<file path="src/rtl/fpga_cfg_pkg.sv">
// Shared types and sizing helpers for the streaming FPGA configuration loader.
package fpga_cfg_pkg;

    // Loader states; StChk and StErr are only reachable with FPGA_CFG_CHECKSUM_EN.
    typedef enum logic [2:0] {
        StIdle,
        StLutTt,
        StLutMode,
        StSw,
        StChk,
        StDone,
        StErr
    } cfg_state_t;

    // Ceiling log2; clog2(1) == 0.
    function automatic int unsigned clog2(input int unsigned value);
        int unsigned result;
        result = 0;
        while ((32'd1 << result) < value) begin
            result++;
        end
        return result;
    endfunction

    // Index width that stays at least one bit for single-entry tables.
    function automatic int unsigned idx_w(input int unsigned count);
        return (count > 1) ? clog2(count) : 1;
    endfunction

    // Truth table plus one mode/flop-select bit.
    function automatic int unsigned lut_cfg_w(input int unsigned lut_k);
        return (32'd1 << lut_k) + 1;
    endfunction

    // Two words per LUT, one per switch box (checksum word not included).
    function automatic int unsigned total_words(input int unsigned n_lut,
                                                input int unsigned n_sw);
        return 2 * n_lut + n_sw;
    endfunction

endpackage

</file>
<file path="src/rtl/fpga_cfg_checksum.sv">
// Running XOR accumulator over accepted configuration words, with a compare
// against the word currently presented on the stream.
module fpga_cfg_checksum #(
    parameter int unsigned WORD_W = 32
) (
    input  logic              clock,
    input  logic              reset,
    input  logic              clear,
    input  logic              accept,
    input  logic [WORD_W-1:0] data,
    output logic              match
);

    logic [WORD_W-1:0] acc_q;

    // Accumulate accepted words; a new load restarts from zero.
    always_ff @(posedge clock or posedge reset) begin
        if (reset) begin
            acc_q <= '0;
        end else if (clear) begin
            acc_q <= '0;
        end else if (accept) begin
            acc_q <= acc_q ^ data;
        end
    end

    assign match = (data == acc_q);

endmodule

</file>
<file path="src/rtl/fpga_cfg_loader.sv">
// Streaming configuration loader: LUT truth-table/mode word pairs, then one
// word per switch box, driven onto flat configuration buses.
// Optional build macro FPGA_CFG_CHECKSUM_EN appends an XOR checksum word.
module fpga_cfg_loader
    import fpga_cfg_pkg::*;
#(
    parameter int unsigned WORD_W = 32,
    parameter int unsigned LUT_K  = 5,
    parameter int unsigned N_LUT  = 14,
    parameter int unsigned N_SW   = 22,
    localparam int unsigned LUT_CFG_W   = lut_cfg_w(LUT_K),
    localparam int unsigned TOTAL_WORDS = total_words(N_LUT, N_SW),
    localparam int unsigned CNT_W       = clog2(TOTAL_WORDS + 2)
) (
    input  logic                         clock,
    input  logic                         reset,
    input  logic                         start,
    input  logic                         cfg_valid,
    input  logic [WORD_W-1:0]            cfg_data,
    output logic                         cfg_ready,
    output logic [N_LUT*LUT_CFG_W-1:0]   lut_cfg,
    output logic [N_SW*WORD_W-1:0]       sw_cfg,
    output logic [CNT_W-1:0]             word_cnt,
    output logic                         done,
    output logic                         fabric_en,
    output logic                         cfg_error
);

    localparam int unsigned TT_W   = 1 << LUT_K;
    localparam int unsigned LIDX_W = idx_w(N_LUT);
    localparam int unsigned SIDX_W = idx_w(N_SW);
    localparam logic [LIDX_W-1:0] LUT_LAST = LIDX_W'(N_LUT - 1);
    localparam logic [SIDX_W-1:0] SW_LAST  = SIDX_W'(N_SW - 1);
    localparam logic [CNT_W-1:0]  CNT_MAX  = '1;

`ifdef FPGA_CFG_CHECKSUM_EN
    localparam cfg_state_t LOAD_END = StChk;
`else
    localparam cfg_state_t LOAD_END = StDone;
`endif
    // Without a checksum stage the last data word completes the load directly.
    localparam bit END_IS_DONE = (LOAD_END == StDone);

    cfg_state_t        state_q;
    logic [LIDX_W-1:0] lut_idx_q;
    logic [SIDX_W-1:0] sw_idx_q;
    logic              accept;

    // Ready depends only on state so the source sees no combinational loop.
    always_comb begin
        cfg_ready = 1'b0;
        unique case (state_q)
            StLutTt, StLutMode, StSw, StChk: cfg_ready = 1'b1;
            default:                         cfg_ready = 1'b0;
        endcase
    end

    assign accept = cfg_valid && cfg_ready;

`ifdef FPGA_CFG_CHECKSUM_EN
    logic cfg_error_q;
    logic chk_clear;
    logic chk_accept;
    logic chk_match;

    assign chk_clear  = start && (state_q inside {StIdle, StDone, StErr});
    assign chk_accept = accept && (state_q != StChk);
    assign cfg_error  = cfg_error_q;

    fpga_cfg_checksum #(
        .WORD_W (WORD_W)
    ) u_checksum (
        .clock  (clock),
        .reset  (reset),
        .clear  (chk_clear),
        .accept (chk_accept),
        .data   (cfg_data),
        .match  (chk_match)
    );
`else
    assign cfg_error = 1'b0;
`endif

    // Load sequencer: walks the fixed word order and writes the config buses.
    always_ff @(posedge clock or posedge reset) begin
        if (reset) begin
            state_q   <= StIdle;
            lut_idx_q <= '0;
            sw_idx_q  <= '0;
            word_cnt  <= '0;
            done      <= 1'b0;
            fabric_en <= 1'b0;
            lut_cfg   <= '0;
            sw_cfg    <= '0;
`ifdef FPGA_CFG_CHECKSUM_EN
            cfg_error_q <= 1'b0;
`endif
        end else begin
            if (accept && (word_cnt != CNT_MAX)) begin
                word_cnt <= word_cnt + CNT_W'(1);
            end
            unique case (state_q)
                StIdle, StDone, StErr: begin
                    // Old configuration stays on the buses until overwritten.
                    if (start) begin
                        state_q   <= StLutTt;
                        lut_idx_q <= '0;
                        sw_idx_q  <= '0;
                        word_cnt  <= '0;
                        done      <= 1'b0;
                        fabric_en <= 1'b0;
`ifdef FPGA_CFG_CHECKSUM_EN
                        cfg_error_q <= 1'b0;
`endif
                    end
                end
                StLutTt: begin
                    if (accept) begin
                        lut_cfg[int'(lut_idx_q)*LUT_CFG_W +: TT_W] <= cfg_data[TT_W-1:0];
                        state_q <= StLutMode;
                    end
                end
                StLutMode: begin
                    if (accept) begin
                        lut_cfg[int'(lut_idx_q)*LUT_CFG_W + TT_W] <= cfg_data[0];
                        if (lut_idx_q == LUT_LAST) begin
                            if (N_SW == 0) begin
                                state_q   <= LOAD_END;
                                done      <= END_IS_DONE;
                                fabric_en <= END_IS_DONE;
                            end else begin
                                state_q <= StSw;
                            end
                        end else begin
                            lut_idx_q <= lut_idx_q + LIDX_W'(1);
                            state_q   <= StLutTt;
                        end
                    end
                end
                StSw: begin
                    if (accept) begin
                        sw_cfg[int'(sw_idx_q)*WORD_W +: WORD_W] <= cfg_data;
                        if (sw_idx_q == SW_LAST) begin
                            state_q   <= LOAD_END;
                            done      <= END_IS_DONE;
                            fabric_en <= END_IS_DONE;
                        end else begin
                            sw_idx_q <= sw_idx_q + SIDX_W'(1);
                        end
                    end
                end
                StChk: begin
`ifdef FPGA_CFG_CHECKSUM_EN
                    if (accept) begin
                        if (chk_match) begin
                            state_q   <= StDone;
                            done      <= 1'b1;
                            fabric_en <= 1'b1;
                        end else begin
                            state_q     <= StErr;
                            cfg_error_q <= 1'b1;
                        end
                    end
`else
                    state_q <= StIdle;
`endif
                end
                default: state_q <= StIdle;
            endcase
        end
    end

endmodule

</file>
<file path="config.mk">
export PLATFORM = ihp-sg13g2
export DESIGN_NAME = fpga_cfg_loader
export DESIGN_NICKNAME = d
export VERILOG_FILES = /design/src/rtl/fpga_cfg_pkg.sv /design/src/rtl/fpga_cfg_checksum.sv /design/src/rtl/fpga_cfg_loader.sv
export SDC_FILE = /design/constraint.sdc
export NUM_CORES = 2
export LEC_CHECK = 0
export BUFFER_PORTS_ARGS = -buffer_cell sg13g2_buf_2
export CORE_UTILIZATION = 40
export DETAILED_ROUTE_END_ITERATION = 8
export PLACE_DENSITY_LB_ADDON = 0.15
export SYNTH_ARGS = -nofsm -noshare
export SYNTH_HDL_FRONTEND = slang
export SYNTH_HIERARCHICAL = 1
export SYNTH_SLANG_ARGS = --single-unit
export TNS_END_PERCENT = 50
</file>
<file path="constraint.sdc">
create_clock -name clock -period 46.8 [get_ports clock]
set_input_delay 2.34 -clock clock [delete_from_list [all_inputs] [get_ports clock]]
set_output_delay 2.34 -clock clock [all_outputs]
set_load 0.05 [all_outputs]
</file>
; ---- Word level (Yosys, flattened, before mapping)
; Index checks and enable logic that the tools add are counted.
[word_totals]
reg_bits = 1185
output_inout_bits = 1176
elab_cells = 82
[op_classes]
add_sub_neg = 6
n_mul = 1
magnitude_cmp = 2
n_eq_ne = 16
shift = 4
mux = 31
n_reduce_logical = 15
[ops]
columns = op, count
row1 = $bwmux W462, 2
row2 = $mux W462, 2
row3 = $pmux W462 S2, 1
row4 = $bwmux W704, 1
row5 = $shift A32 B34 Y704 const A, 1
row6 = $shiftx A32 B34 Y704, 1
row7 = $shift A32 B34 Y462 const A, 1
row8 = $shiftx A32 B34 Y462, 1
row9 = $neg A10 Y34, 2
row10 = $mux W6, 3
row11 = $mux W3, 5
row12 = $mux W5, 3
row13 = $ne A2 B2 Y1 const B, 7
row14 = $mux W4, 3
row15 = $pmux W3 S4, 1
row16 = $reduce_and A4 Y1, 3
row17 = $add A10 B6 Y11 const B, 1
row18 = $ge A11 B1 Y1 const B, 1
row19 = $lt A11 B10 Y1 const B, 1
row20 = $mul A4 B6 Y10 const B, 1
row21 = $pmux W5 S2, 1
row22 = $demux W1 S9, 1
row23 = $eq A3 B3 Y1 const B, 3
row24 = $pmux W4 S2, 1
row25 = other kinds (19), 28

; ---- Logic depth before layout (Yosys ltp)
[logic_depth]
ltp_word = 9
mapped_depth = 9
depth_no_buf = 4

; ---- Worst setup path after synthesis
; OpenSTA, ideal clock, no wires.
[synth_path]
path_kind = input-to-reg
from = input cfg_valid
to = register sw_cfg[448]
setup_ps = 123
arrival_time_ps = 3261
required_ps = 46677
path_slack_ps = 43416
path_stages = 9
path_buffers = 5
path_cell_list = buf_8 nor2b_2 buf_8 nand4_1 buf_4 nor4_2 buf_4 buf_8 mux2_1
[synth_via]
elab_chain_len = 2
[synth_lines]
columns = element, line
row1 = start: declaration, fpga_cfg_loader.sv:18  ; input logic cfg_valid,
row2 = $logic_and A1 B1 Y1, fpga_cfg_loader.sv:58  ; assign accept = cfg_valid && cfg_ready;
row3 = $reduce_and A2 Y1 (no line), --
row4 = end signal: indexed assignment, fpga_cfg_loader.sv:142  ; sw_cfg[int'(sw_idx_q)*WORD_W +: WORD_W] <= cfg_data;
row5 = end: declaration, fpga_cfg_loader.sv:22  ; output logic [N_SW*WORD_W-1:0] sw_cfg,
; Every way passes these cells.
; A chain may end at the register's enable or synchronous reset.

==> reports/results.ini <==
[run_status]
status = finished with violations
violations = max-fanout violations

[grt]
grt.overflow.total = 0
grt_use_total_pct = 12.5
grt_max_degree = 17
top_usage_layer = Metal2
use_metal4_pct = 0.0279
antenna_found_initial = 4
grt_pass1_wl_mm = 338
metal3_usage_pct = 21.7
grt_pass1_vias = 33900
grtUsagemetal2_pct = 28.6

[setup_path]
critPathBufInv = 12
cp_top_family = buffers and inverters
worstPathCellList = buf_2, inv_1, buf_1, buf_1, buf_1, buf_1, buf_1, buf_1, buf_1, buf_1, buf_1, buf_1
worst-path-stages = 12
crit_type = in -> async
r2r-start = state_q[2]
r2r-end = sw_cfg[660]
crit_fanout = 8
r2r_slack_ps = 44150
cp-endpoint = sw_cfg[83]
crit_start = reset
critPathRequiredTime_ps = 47040
worst_r2r_path_depth = 11
path_common_cell = buf_1
worstSetupStartpointType = input port
cp-end-kind = async pin
slowest_stage = buf_1
slowest_delay_ps = 270
crit_arrival_ps = 4950

[place]
dp_hpwl_mm = 205
io_buffers = 1210
post-place-ws_ps = 41640
gp_congestion = 0.601

[clocking]
cts_hold_buffers = 0
cts_buffers = 198
cts_tree = built
root_buffer = buf_16
clk_pin_slew_worst_paths_ps = 20
cts_setup_buffers = 0
htree_levels = 5
cts_resized = 0
clk_latency_ps = 430
ctsLongestPathBuffers = 4
numClockSinks = 1185

[synth]
yosys_warnings = 3
yosys-top-cells-area = dfrbpq_1, mux2_1, nand2_1
syn-instance-count = 3377
synth_cell_type_count = 34
synth_top_area_cell = dfrbpq_1
synth-seq-cells = 1185
synth_area_um2 = 87000
synth_top_area_share_pct = 66.7
ys_seq_area_share_pct = 66.7
synth_area_per_cell_um2 = 25.8
synthTopCellsByCount = dfrbpq_1, mux2_1, nand2_1, o21ai_1, buf_1
yosys.cell_count.top_type = dfrbpq_1
synth.net_count = 3413
ys.flop_type = dfrbpq_1

[detailed_routing]
ant_nets = 0
dr.pass1.iters = 5
via_per_inst = 6.42
wire_per_inst_um = 50.8
drc = 0
wl_mm = 253
vias = 31900
drt_iter0_markers = 1794

[power]
cellPowerDensity_nw_per_um2 = 33.5
cellLeakagePower_nw = 7610
vdd_ir_drop_max_mv = 0.874

[sta]
fin_crit_sh_pct = 10.1
drv_fanout = 1
slew_viol_final = 0
fin_setup_tns_ps = 0
relSlewSlack_pct = 61.6
fin_crit_ps = 4720
setup_ws_ps = 42080
skew_ps = 9.33
max_freq_ghz = 0.212
finalHoldViolations = 0
rsz0062_at_grt = false
tightest_slew_ps = 964
finalSetupViolations = 0

[flow_run]
maxCapViolCount = 0

[floorplanning]
dieWidth_um = 501
die_y_um = 501
initial_core_util_pct = 40.5
taps = 0
core_area_um2 = 215000
die_area_um2 = 251000
boundaryPins = 1212
rows = 122

[layout]
nets = 4998
drive_above_1_share_pct = 28.9
area_growth_pct = 22.9
num_antenna_cells = 0

[worst_hold_path]
min-delay-path-class = reg -> reg

-- kinds of logic (layout without fill, tap and decap cells) --
group,count (synthesis),after routing,share of synthesized area [%]
flip-flops,1185,1185,66.7
XOR/XNOR,2,2,0.0334
buffers and inverters,401,1997,5.48
other,1,1,0.00834
multiplexers,918,918,19.2
AO/OA/AOI/OAI,291,291,3.09
AND/OR/NAND/NOR,579,579,5.49
-- worst register-to-register path, stage by stage (launching register included) --
cell	delay (ps)
dfrbpq_1	190
buf_1	170
nand2b_1	190
buf_1	170
nor3_2	80
nand2_1	170
buf_1	250
buf_1	250
buf_1	260
buf_1	290
buf_1	290
mux2_1	210
-- flip-flops by register name, indices dropped and copies added, names as in the netlist --
name and count:
lut_idx_q 4, sw_idx_q 5, lut_cfg 462, state_q 3, fabric_en 1, sw_cfg 704
word_cnt 6
-- area by class of cell --
type / count / area (um2)
Timing Repair Buffer: 1764 / 15000
Clock inverter: 1 / 5.44
Clock buffer: 210 / 9530
Inverter: 22 / 120
Multi-Input combinational cell: 1790 / 24100
Sequential cell: 1185 / 58100
Fill cell: 11400 / 108000
Tie cell: 1 / 7.26
-- metrics by stage --
| stage | hold WS (ps) | cell area, um2 | std cells | total power (W) | utilization [%] |
|---|---|---|---|---|---|
| after floorplan | 351 | 87000 | 3377 | 0.00242 | - |
| after global placement | 271 | 97300 | 4762 | 0.00261 | 45.3 |
| after detailed placement | 275 | 97300 | 4762 | 0.00261 | 45.3 |
| after CTS | 282 | 107000 | 4973 | 0.00358 | 49.8 |
| after global routing | 292 | 107000 | 4973 | 0.00367 | 49.8 |
| final | 280 | 107000 | 4973 | 0.00358 | 49.8 |
-- per-layer routing --
metal / vias up / wire length [um]
Metal1: 15700 / -
Metal2: 15800 / 128000
Metal3: 415 / 121000
Metal4: 2 / 3450
Metal5: - / 1
-- placed cells by master, fill, tap and decap left out, types with 8 or more instances in the layout --
cell	instances
mux2_1	918
buf_1	554
nor2_1	13
a21oi_1	10
o21ai_1	265
buf_2	1210
dfrbpq_1	1185
nand3_1	51
nand4_1	15
nand2_2	8
nor2b_1	15
nand2_1	370
a22oi_1	9
inv_1	23
and4_1	8
nor3_1	8
and2_1	57
buf_16	210
-- power breakdown --
part / internal [W] / switching [W]
sequential: 0.00168 / 0.0000998
combinational: 0.000243 / 0.000579
clock: 0.000652 / 0.000318
-- worst min path at each step --
| stage | from | end | depth (start not counted) | slack [ps] |
|---|---|---|---|---|
| after floorplan | lut_idx_q[1] | lut_idx_q[1] | 3 | 350 |
| after global placement | lut_cfg[294] | lut_cfg[294] | 2 | 270 |
| after detailed placement | lut_cfg[64] | lut_cfg[64] | 2 | 280 |
| after CTS | lut_cfg[64] | lut_cfg[64] | 2 | 280 |
| after global routing | lut_cfg[394] | lut_cfg[394] | 2 | 290 |
| final | lut_cfg[394] | lut_cfg[394] | 2 | 280 |
Power figures use the tool's default switching activity.
